--- src/rtl/control_sequencer_if.sv ---
// Control bundle between the microcode sequencer and the CPU datapath.
// The sequencer is the master: it reads opcode/flags and drives every control line.
interface control_sequencer_if;
    logic [3:0] ir_op;
    logic       cf;
    logic       zf;
    logic [2:0] step;
    logic       hlt;
    logic       mi;
    logic       ri;
    logic       ro;
    logic       ii;
    logic       io;
    logic       ai;
    logic       ao;
    logic       bi;
    logic       oi;
    logic       ce;
    logic       co;
    logic       j;
    logic       su;
    logic       eo;
    logic       fi;

    modport master (
        input  ir_op, cf, zf,
        output step, hlt, mi, ri, ro, ii, io, ai, ao, bi, oi, ce, co, j, su, eo, fi
    );

    modport slave (
        output ir_op, cf, zf,
        input  step, hlt, mi, ri, ro, ii, io, ai, ao, bi, oi, ce, co, j, su, eo, fi
    );
endinterface

--- src/rtl/control_sequencer.sv ---
// Microcode step counter and instruction decoder for the 8-bit CPU.
// Control lines are decoded combinationally from the current step, opcode and flags.
module control_sequencer #(
    parameter int MAX_STEPS = 5,
    parameter bit EARLY_END = 1'b1
) (
    input  logic                clk,
    input  logic                clr,
    control_sequencer_if.master bus
);

    typedef enum logic [2:0] {
        T0 = 3'd0,
        T1 = 3'd1,
        T2 = 3'd2,
        T3 = 3'd3,
        T4 = 3'd4
    } step_t;

    typedef enum logic [3:0] {
        OP_NOP = 4'h0,
        OP_LDA = 4'h1,
        OP_ADD = 4'h2,
        OP_SUB = 4'h3,
        OP_STA = 4'h4,
        OP_LDI = 4'h5,
        OP_JMP = 4'h6,
        OP_JC  = 4'h7,
        OP_JZ  = 4'h8,
        OP_OUT = 4'hE,
        OP_HLT = 4'hF
    } opcode_t;

    localparam step_t FINAL_STEP = step_t'(3'(MAX_STEPS - 1));

    step_t      step;
    step_t      last_step;
    logic       halted;
    logic [3:0] op;

    assign op       = bus.ir_op;
    assign bus.step = step;

    // The opcode is only known from T2 onward, so NOP-class opcodes still
    // spend one empty T2 before returning to T0.
    always_comb begin
        last_step = FINAL_STEP;
        if (EARLY_END) begin
            case (op)
                OP_LDA, OP_STA: last_step = T3;
                OP_ADD, OP_SUB: last_step = T4;
                default:        last_step = T2;
            endcase
        end
    end

    always_ff @(posedge clk) begin
        if (clr) begin
            step   <= T0;
            halted <= 1'b0;
        end else if (!halted) begin
            if (step == T2 && op == OP_HLT) begin
                halted <= 1'b1;
            end else if (step >= T2 && step >= last_step) begin
                step <= T0;
            end else begin
                step <= step_t'(step + 3'd1);
            end
        end
    end

    // EO and FI are active-low; the default leaves both deasserted.
    always_comb begin
        bus.hlt = 1'b0;
        bus.mi  = 1'b0;
        bus.ri  = 1'b0;
        bus.ro  = 1'b0;
        bus.ii  = 1'b0;
        bus.io  = 1'b0;
        bus.ai  = 1'b0;
        bus.ao  = 1'b0;
        bus.bi  = 1'b0;
        bus.oi  = 1'b0;
        bus.ce  = 1'b0;
        bus.co  = 1'b0;
        bus.j   = 1'b0;
        bus.su  = 1'b0;
        bus.eo  = 1'b1;
        bus.fi  = 1'b1;
        if (clr) begin
            bus.hlt = 1'b0;
        end else if (halted) begin
            bus.hlt = 1'b1;
        end else begin
            case (step)
                T0: begin
                    bus.co = 1'b1;
                    bus.mi = 1'b1;
                end
                T1: begin
                    bus.ro = 1'b1;
                    bus.ii = 1'b1;
                    bus.ce = 1'b1;
                end
                T2: begin
                    case (op)
                        OP_LDA, OP_ADD, OP_SUB, OP_STA: begin
                            bus.io = 1'b1;
                            bus.mi = 1'b1;
                        end
                        OP_LDI: begin
                            bus.io = 1'b1;
                            bus.ai = 1'b1;
                        end
                        OP_JMP: begin
                            bus.io = 1'b1;
                            bus.j  = 1'b1;
                        end
                        OP_JC: begin
                            bus.io = bus.cf;
                            bus.j  = bus.cf;
                        end
                        OP_JZ: begin
                            bus.io = bus.zf;
                            bus.j  = bus.zf;
                        end
                        OP_OUT: begin
                            bus.ao = 1'b1;
                            bus.oi = 1'b1;
                        end
                        OP_HLT: bus.hlt = 1'b1;
                        default: bus.hlt = 1'b0;
                    endcase
                end
                T3: begin
                    case (op)
                        OP_LDA: begin
                            bus.ro = 1'b1;
                            bus.ai = 1'b1;
                        end
                        OP_ADD, OP_SUB: begin
                            bus.ro = 1'b1;
                            bus.bi = 1'b1;
                        end
                        OP_STA: begin
                            bus.ao = 1'b1;
                            bus.ri = 1'b1;
                        end
                        default: bus.hlt = 1'b0;
                    endcase
                end
                T4: begin
                    if (op == OP_ADD || op == OP_SUB) begin
                        bus.eo = 1'b0;
                        bus.ai = 1'b1;
                        bus.fi = 1'b0;
                        bus.su = (op == OP_SUB);
                    end
                end
                default: bus.hlt = 1'b0;
            endcase
        end
    end

endmodule

--- src/flat_wrapper.sv ---
// flat-port wrapper written by rule: the top's interface ports become plain ports
module control_sequencer_flat 
#(
    parameter int MAX_STEPS = 5,
    parameter bit EARLY_END = 1'b1
)
  (clk, clr, bus_ir_op, bus_cf, bus_zf, bus_step, bus_hlt, bus_mi, bus_ri, bus_ro, bus_ii, bus_io, bus_ai, bus_ao, bus_bi, bus_oi, bus_ce, bus_co, bus_j, bus_su, bus_eo, bus_fi);
  control_sequencer_if bus_i ();
  input  logic clk;
  input  logic clr;
  input wire logic [$bits(bus_i.ir_op)-1:0] bus_ir_op;
  input wire logic [$bits(bus_i.cf)-1:0] bus_cf;
  input wire logic [$bits(bus_i.zf)-1:0] bus_zf;
  output wire logic [$bits(bus_i.step)-1:0] bus_step;
  output wire logic [$bits(bus_i.hlt)-1:0] bus_hlt;
  output wire logic [$bits(bus_i.mi)-1:0] bus_mi;
  output wire logic [$bits(bus_i.ri)-1:0] bus_ri;
  output wire logic [$bits(bus_i.ro)-1:0] bus_ro;
  output wire logic [$bits(bus_i.ii)-1:0] bus_ii;
  output wire logic [$bits(bus_i.io)-1:0] bus_io;
  output wire logic [$bits(bus_i.ai)-1:0] bus_ai;
  output wire logic [$bits(bus_i.ao)-1:0] bus_ao;
  output wire logic [$bits(bus_i.bi)-1:0] bus_bi;
  output wire logic [$bits(bus_i.oi)-1:0] bus_oi;
  output wire logic [$bits(bus_i.ce)-1:0] bus_ce;
  output wire logic [$bits(bus_i.co)-1:0] bus_co;
  output wire logic [$bits(bus_i.j)-1:0] bus_j;
  output wire logic [$bits(bus_i.su)-1:0] bus_su;
  output wire logic [$bits(bus_i.eo)-1:0] bus_eo;
  output wire logic [$bits(bus_i.fi)-1:0] bus_fi;
  assign bus_i.ir_op = bus_ir_op;
  assign bus_i.cf = bus_cf;
  assign bus_i.zf = bus_zf;
  assign bus_step = bus_i.step;
  assign bus_hlt = bus_i.hlt;
  assign bus_mi = bus_i.mi;
  assign bus_ri = bus_i.ri;
  assign bus_ro = bus_i.ro;
  assign bus_ii = bus_i.ii;
  assign bus_io = bus_i.io;
  assign bus_ai = bus_i.ai;
  assign bus_ao = bus_i.ao;
  assign bus_bi = bus_i.bi;
  assign bus_oi = bus_i.oi;
  assign bus_ce = bus_i.ce;
  assign bus_co = bus_i.co;
  assign bus_j = bus_i.j;
  assign bus_su = bus_i.su;
  assign bus_eo = bus_i.eo;
  assign bus_fi = bus_i.fi;
  control_sequencer #(.MAX_STEPS(MAX_STEPS), .EARLY_END(EARLY_END)) u_core (.clk(clk), .clr(clr), .bus(bus_i));
endmodule
--- config.mk ---
export PLATFORM = ihp-sg13g2
export DESIGN_NAME = control_sequencer_flat
export DESIGN_NICKNAME = d
export VERILOG_FILES = /design/src/rtl/control_sequencer_if.sv /design/src/rtl/control_sequencer.sv /design/src/flat_wrapper.sv
export SDC_FILE = /design/constraint.sdc
export NUM_CORES = 1
export LEC_CHECK = 0
export BUFFER_PORTS_ARGS = -buffer_cell sg13g2_buf_2
export CORE_AREA = 25 25 88 91
export DETAILED_ROUTE_END_ITERATION = 16
export DIE_AREA = 0 0 113 116
export GPL_ROUTABILITY_DRIVEN = 1
export SLEW_MARGIN = 10
export SYNTH_ARGS = -nofsm -noshare
export SYNTH_HDL_FRONTEND = slang
export SYNTH_SLANG_ARGS = --single-unit
--- constraint.sdc ---
create_clock -name clk -period 0.8 [get_ports clk]
set_clock_uncertainty 0.05 [all_clocks]
set_input_delay 0.08 -clock clk [delete_from_list [all_inputs] [get_ports clk]]
set_output_delay 0.08 -clock clk [all_outputs]
set_load 0.03 [all_outputs]
==> flow_summary.json, run 1 <==
{
  "min_from": "clr",
  "setup.worst_path.start_class": "flop",
  "critPathCaptureType": "output port",
  "cts_tree": "done",
  "grt_pass1_vias": 798,
  "power.leakage_nw": 150,
  "final_max_slew_viol_count": 0,
  "period_share": 1.31,
  "final_net_count": 158,
  "path_buf_inv": 2,
  "clockRootBuffer": "buf_2",
  "fill_cells": 251,
  "cp_data_required_time_ns": 0.67,
  "crit_family": "simple AND/OR/NAND/NOR gates",
  "antenna_cells": 0,
  "grt_max_degree": 8,
  "cp-startpoint": "u_core.bus.step[0]",
  "min_path_cells": 3,
  "status": "complete, but fails checks",
  "antenna_found_initial": 0,
  "grt_overflow": 0,
  "wl_microns": 3240,
  "hold_viol": 0,
  "die_area_sq_um": 13100,
  "clk_pin_slew_worst_paths_ns": 0.04,
  "max_stage_delay_ns": 0.20,
  "wl_per_cell_microns": 21.7,
  "r2r_cells": 6,
  "reg2reg_slack_ns": -0.23,
  "holdPathEnd": "u_core.bus.step[1]",
  "yosysTopAreaCellShare": 0.225,
  "coreArea_sq_um": 4010,
  "ys_ff_latch": 4,
  "critPathKind": "reg2out",
  "synth_cell_type_count": 22,
  "syn-cell-area_sq_um": 871,
  "drtIter0Drc": 54,
  "p_per_area_nw_per_um2": 417,
  "worstMarginPinSlew_ns": 0.221,
  "clock_sinks": 4,
  "syn_area_per_cell_sq_um": 11.2,
  "synth-seq-area-share": 0.225,
  "ios": 27,
  "initial_core_util": 0.217,
  "synthToLayoutAreaGrowth_pct": 114,
  "clockBufferDepth": 2,
  "max_freq_ghz": 0.952,
  "cap_violations": 0,
  "ys_warn_count": 1,
  "wl_metal2_microns": 1690,
  "ys_top_cells_by_area": "dfrbpq_1 (22%), nor2_1 (13%), nand2_1 (8.3%)",
  "die_w_microns": 113,
  "drt_first_pass_iters": 4,
  "syn-instance-count": 78,
  "routed-wl-metal4_microns": 212,
  "rsz0062_at_grt": "yes",
  "slew_headroom": 0.912,
  "drv_fanout": 0,
  "num_rows": 17,
  "r2r-end": "u_core.bus.step[0]",
  "numCtsBuffers": 3,
  "grt_pass1_wl_microns": 4910,
  "synth_area_leader_cell": "dfrbpq_1",
  "die_y_microns": 116,
  "wl_metal3_microns": 1340,
  "vias": 798,
  "finalSetupTns_ns": -4.08,
  "setup_viol": 20,
  "dp_hpwl_microns": 2690,
  "arrival_ns": 0.92,
  "numPortBuffers": 26,
  "path_cells": "buf_1 > nor2_2 > and4_1 > nand2_2 > nor2_2 > buf_8",
  "critPathSlowestCell": "dfrbpq_2",
  "fin_crit_ns": 1.05,
  "violations": "setup timing",
  "regToRegStartpoint": "u_core.bus.step[0]",
  "via_per_inst": 5.36,
  "ant_nets": 0,
  "power.total_w": 0.000776,
  "grt_usage": 0.0334,
  "htreeDepth": 1,
  "drc": 0,
  "peakVddDrop_v": 0.00305,
  "clock_latency_ns": 0.13,
  "ctsHoldBuffers": 0,
  "worst-path-max-fanout": 5,
  "final_cell_mix": "buf_1 (34), buf_2 (18), buf_8 (16)",
  "path_common_cell": "nor2_2",
  "hold_class": "in2reg",
  "drive_above_1_share": 0.450,
  "gp_congestion": 0.535,
  "setup_ws_ns": -0.251,
  "mostFrequentLayoutCell": "buf_1",
  "well_tap_count": 0
}
==> cell families after synthesis <==
group,after synthesis,synth area share
DFF,4,0.225
AOI/OAI and AO/OA,12,0.144
other,1,0.00833
and+or+nand+nor,52,0.531
xor gates and xnor gates,1,0.0167
buffers and inverters,8,0.0750
==> per-layer routing <==
metal | global-route usage | share of wire | vias up
Metal1 | - | - | 406
Metal2 | 0.0819 | 0.52 | 344
Metal3 | 0.0543 | 0.41 | 48
Metal4 | 0 | 0.065 | 0
Metal5 | 0 | 0 | -
==> report_power, final <==
part	internal (W)	switching (W)
combinational	0.000153	0.000183
sequential	0.000292	0.0000122
clock	0.0000871	0.0000489
total	0.000532	0.000244
==> cells in the mapped netlist <==
cell type	instances
a21oi_1	3
a221oi_1	3
and4_1	2
buf_1	2
buf_8	1
dfrbpq_1	4
inv_1	5
nand2_1	10
nand2b_1	7
nand3_1	3
nand3b_1	2
nand4_1	2
nor2_1	15
nor2_2	1
nor2b_2	1
nor3_1	5
nor3_2	1
nor4_1	1
o21ai_1	6
or2_1	2
tiehi	1
xnor2_1	1
==> worst max-delay path by stage <==
stage,end,slack [ns],cells after the start
4_1_cts,bus_ao,-0.25,5
3_3_place_gp,bus_mi,-0.11,6
3_5_place_dp,bus_mi,-0.12,6
2_1_floorplan,bus_ai,-0.16,3
5_1_grt,bus_io,-0.34,5
6_report,bus_su,-0.25,6
==> worst min-delay path, delay by kind of cell <==
kind            cells  cell delay [ns]
buf+inv             2             0.16
compound gates      1             0.04
==> sequential cells by signal, summed over array words and instances, names as in the netlist <==
name / flops
u_core.halted: 1
u_core.bus.step: 3
==> layout make-up <==
class / count / area, sq um / area share
timing repair buffer: 67 / 858 / 0.461
clock buffer: 4 / 34.5 / 0.0185
multi-input combinational: 65 / 708 / 0.380
sequential: 4 / 203 / 0.109
inverter: 5 / 27.2 / 0.0146
tie: 4 / 29.0 / 0.0156
==> metrics by stage <==
stage | area (sq um) | hold WS (ns) | worst slack, ns | util | instances
after floorplan | 969 | 0.0857 | -0.163 | - | 81
after global placement | 1380 | 0.263 | -0.110 | 0.344 | 134
after detailed placement | 1380 | 0.270 | -0.122 | 0.344 | 134
after CTS | 1590 | 0.143 | -0.253 | 0.396 | 141
after global routing | 1860 | 0.163 | -0.344 | 0.464 | 149
final | 1860 | 0.144 | -0.251 | 0.464 | 149
==> timing repair <==
action | in CTS | in global routing
setup endpoints to repair | 20 | 22
setup buffers | 3 | 8
pin swaps | 7 | 13
gates resized for setup | 26 | 26
Power figures use the tool's default switching activity.
==> inputs of run 2 (changes only) <==
ABC_AREA = 1   (was default)
==> run 2 against run 1 <==
Compared with the run above:
- the flow still finishes with violations (setup timing)
- die area did not move
- design area is 6.8% lower
- wire length down 4.3%
- non-clock buffer count is 3 higher
==> flow_summary.json, run 2 <==
{
  "wl_metal2_microns": 1790,
  "dp_hpwl_microns": 2440,
  "clock_latency_ns": 0.14,
  "synthToLayoutAreaGrowth_pct": 109,
  "grt_pass1_wl_microns": 4900,
  "crit_family": "buffers and inverters",
  "ys_warn_count": 1,
  "drive_above_1_share": 0.480,
  "worstMarginPinSlew_ns": 0.155,
  "final_max_slew_viol_count": 0,
  "post-route-util": 0.432,
  "wl_per_cell_microns": 20.7,
  "ctsHoldBuffers": 0,
  "die_area_sq_um": 13100,
  "final_net_count": 159,
  "setup.worst_path.start_class": "flop",
  "final_cell_area_sq_um": 1730,
  "worst-path-max-fanout": 4,
  "max_freq_ghz": 0.917,
  "finalHoldWorstSlack_ns": 0.144,
  "yosysTopAreaCellShare": 0.236,
  "critPathKind": "reg2out",
  "cp_data_required_time_ns": 0.67,
  "final_cell_mix": "buf_1 (31), buf_2 (23), buf_8 (14)",
  "ios": 27,
  "path_buf_inv": 4,
  "routed-wl-metal4_microns": 28,
  "top_regs": "u_core.bus.step: 3 flops, u_core.halted: 1 flops",
  "syn-instance-count": 76,
  "antenna_cells": 0,
  "mostFrequentLayoutCell": "buf_1",
  "synth_area_leader_cell": "dfrbpq_1",
  "power.total_w": 0.000887,
  "rsz0062_at_grt": "yes",
  "ys.flop_type": "dfrbpq_1",
  "critPathSlowestCell": "dfrbpq_2",
  "gp_congestion": 0.525,
  "violations": "setup timing",
  "fill_cells": 270,
  "via_per_inst": 4.87,
  "period_share": 1.36,
  "initial_core_util": 0.207,
  "place_worst_setup_slack_ns": -0.202,
  "max_stage_delay_ns": 0.20,
  "grt_usage": 0.0340,
  "die_w_microns": 113,
  "clockBufferDepth": 2,
  "wl_microns": 3100,
  "arrival_ns": 0.96,
  "yosysMostFrequentCell": "nor2_1",
  "path_common_cell": "o21ai_1",
  "power.leakage_nw": 155,
  "drc": 0,
  "clock_sinks": 4,
  "synth_cell_type_count": 24,
  "syn-cell-area_sq_um": 829,
  "clockRootBuffer": "buf_2",
  "setup_viol": 20,
  "peakVddDrop_v": 0.00772,
  "cts_tree": "done",
  "numPortBuffers": 26,
  "largest_reg_flops": 3,
  "syn_area_per_cell_sq_um": 10.9,
  "ant_nets": 0,
  "setup_ws_ns": -0.290,
  "hold_class": "in2reg",
  "htreeDepth": 1,
  "drt_first_pass_iters": 4,
  "grt_max_degree": 5,
  "well_tap_count": 0,
  "vias": 731,
  "wl_metal3_microns": 1280,
  "p_per_area_nw_per_um2": 512,
  "grt_pass1_vias": 793,
  "fin_crit_ns": 1.09,
  "drtIter0Drc": 61,
  "slew_headroom": 0.938,
  "num_rows": 17,
  "status": "complete, but fails checks",
  "ys_top_cells_by_area": "dfrbpq_1 (24%), nor2_1 (12%), nand2_1 (11%)",
  "path_cells": "buf_4 > buf_8 > nor2_2 > inv_2 > nor3_2 > o21ai_1 > o21ai_1 > buf_2",
  "ys_ff_latch": 4,
  "top_register": "u_core.bus.step",
  "clk_pin_slew_worst_paths_ns": 0.03,
  "drv_fanout": 0,
  "coreArea_sq_um": 4010,
  "hold_viol": 0,
  "numCtsBuffers": 3,
  "cap_violations": 0,
  "antenna_found_initial": 0,
  "place_area_sq_um": 1370,
  "synth_common_cells": "nor2_1 (14), nand2_1 (13), inv_1 (9)",
  "grt_overflow": 0,
  "critPathCaptureType": "output port",
  "die_y_microns": 116,
  "synth-seq-area-share": 0.236
}
[run 2: cell count changes after synthesis, moves of 3 or more]
cell	change
inv_1	+4
nand2_1	+3
nand2b_1	-7
nor3_1	-3
[run 2: final timing paths]
| kind | from | to | slack, ns | cells past startpoint |
|---|---|---|---|---|
| setup / recovery | u_core.bus.step[1] | bus_ai | -0.29 | 8 |
| hold / removal | clr | u_core.bus.step[0] | 0.14 | 3 |
| setup reg to reg | u_core.bus.step[1] | u_core.bus.step[0] | -0.23 | 6 |
| hold reg to reg | u_core.halted | u_core.bus.step[0] | 0.37 | 3 |
[run 2: area by class of cell]
type,count,area [sq um],share of cell area
inverters,11,68.9,0.0398
repair buffers,70,816,0.471
multi-input cells,57,581,0.335
tie cells,4,29.0,0.0168
flip-flops and latches,4,203,0.117
clock buffers,4,34.5,0.0199
[run 2: where the power goes]
| group | switching [W] | internal [W] | total (W) |
|---|---|---|---|
| combinational | 0.000214 | 0.000215 | 0.000429 |
| sequential | 0.0000140 | 0.000298 | 0.000312 |
| clock | 0.0000581 | 0.0000873 | 0.000146 |
[run 2: metrics by stage]
step,setup TNS (ns),std cells
2_1_floorplan,-1.99,79
3_3_place_gp,-1.53,138
3_5_place_dp,-1.92,138
4_1_cts,-4.38,153
5_1_grt,-6.14,150
6_report,-4.54,150
[run 2: worst min-delay path: stages]
cell,delay [ns]
buf_2,0.06
buf_1,0.10
a21oi_1,0.05
[run 2: kinds of logic after synthesis]
logic type             after synthesis  share of synthesized area
buffers and inverters               14                      0.127
and+or+nand+nor                     45                      0.479
DFF                                  4                      0.236
AOI/OAI and AO/OA                   12                      0.149
other                                1                    0.00875
[run 2: timing repair]
item                                    in CTS  in global routing
setup buffers                               12                  1
gates cloned                                 0                  0
pin swaps                                   16                  7
resized for setup                           31                 12
hold endpoints to repair                     0                  0
endpoints found under the setup margin      21                 22
[run 2: layer usage]
| metal | up-vias | global-route usage | share of wire |
|---|---|---|---|
| Metal1 | 391 | - | - |
| Metal2 | 329 | 0.0851 | 0.58 |
| Metal3 | 11 | 0.0538 | 0.41 |
| Metal4 | 0 | 0 | 0.0090 |
| Metal5 | - | 0 | 0 |
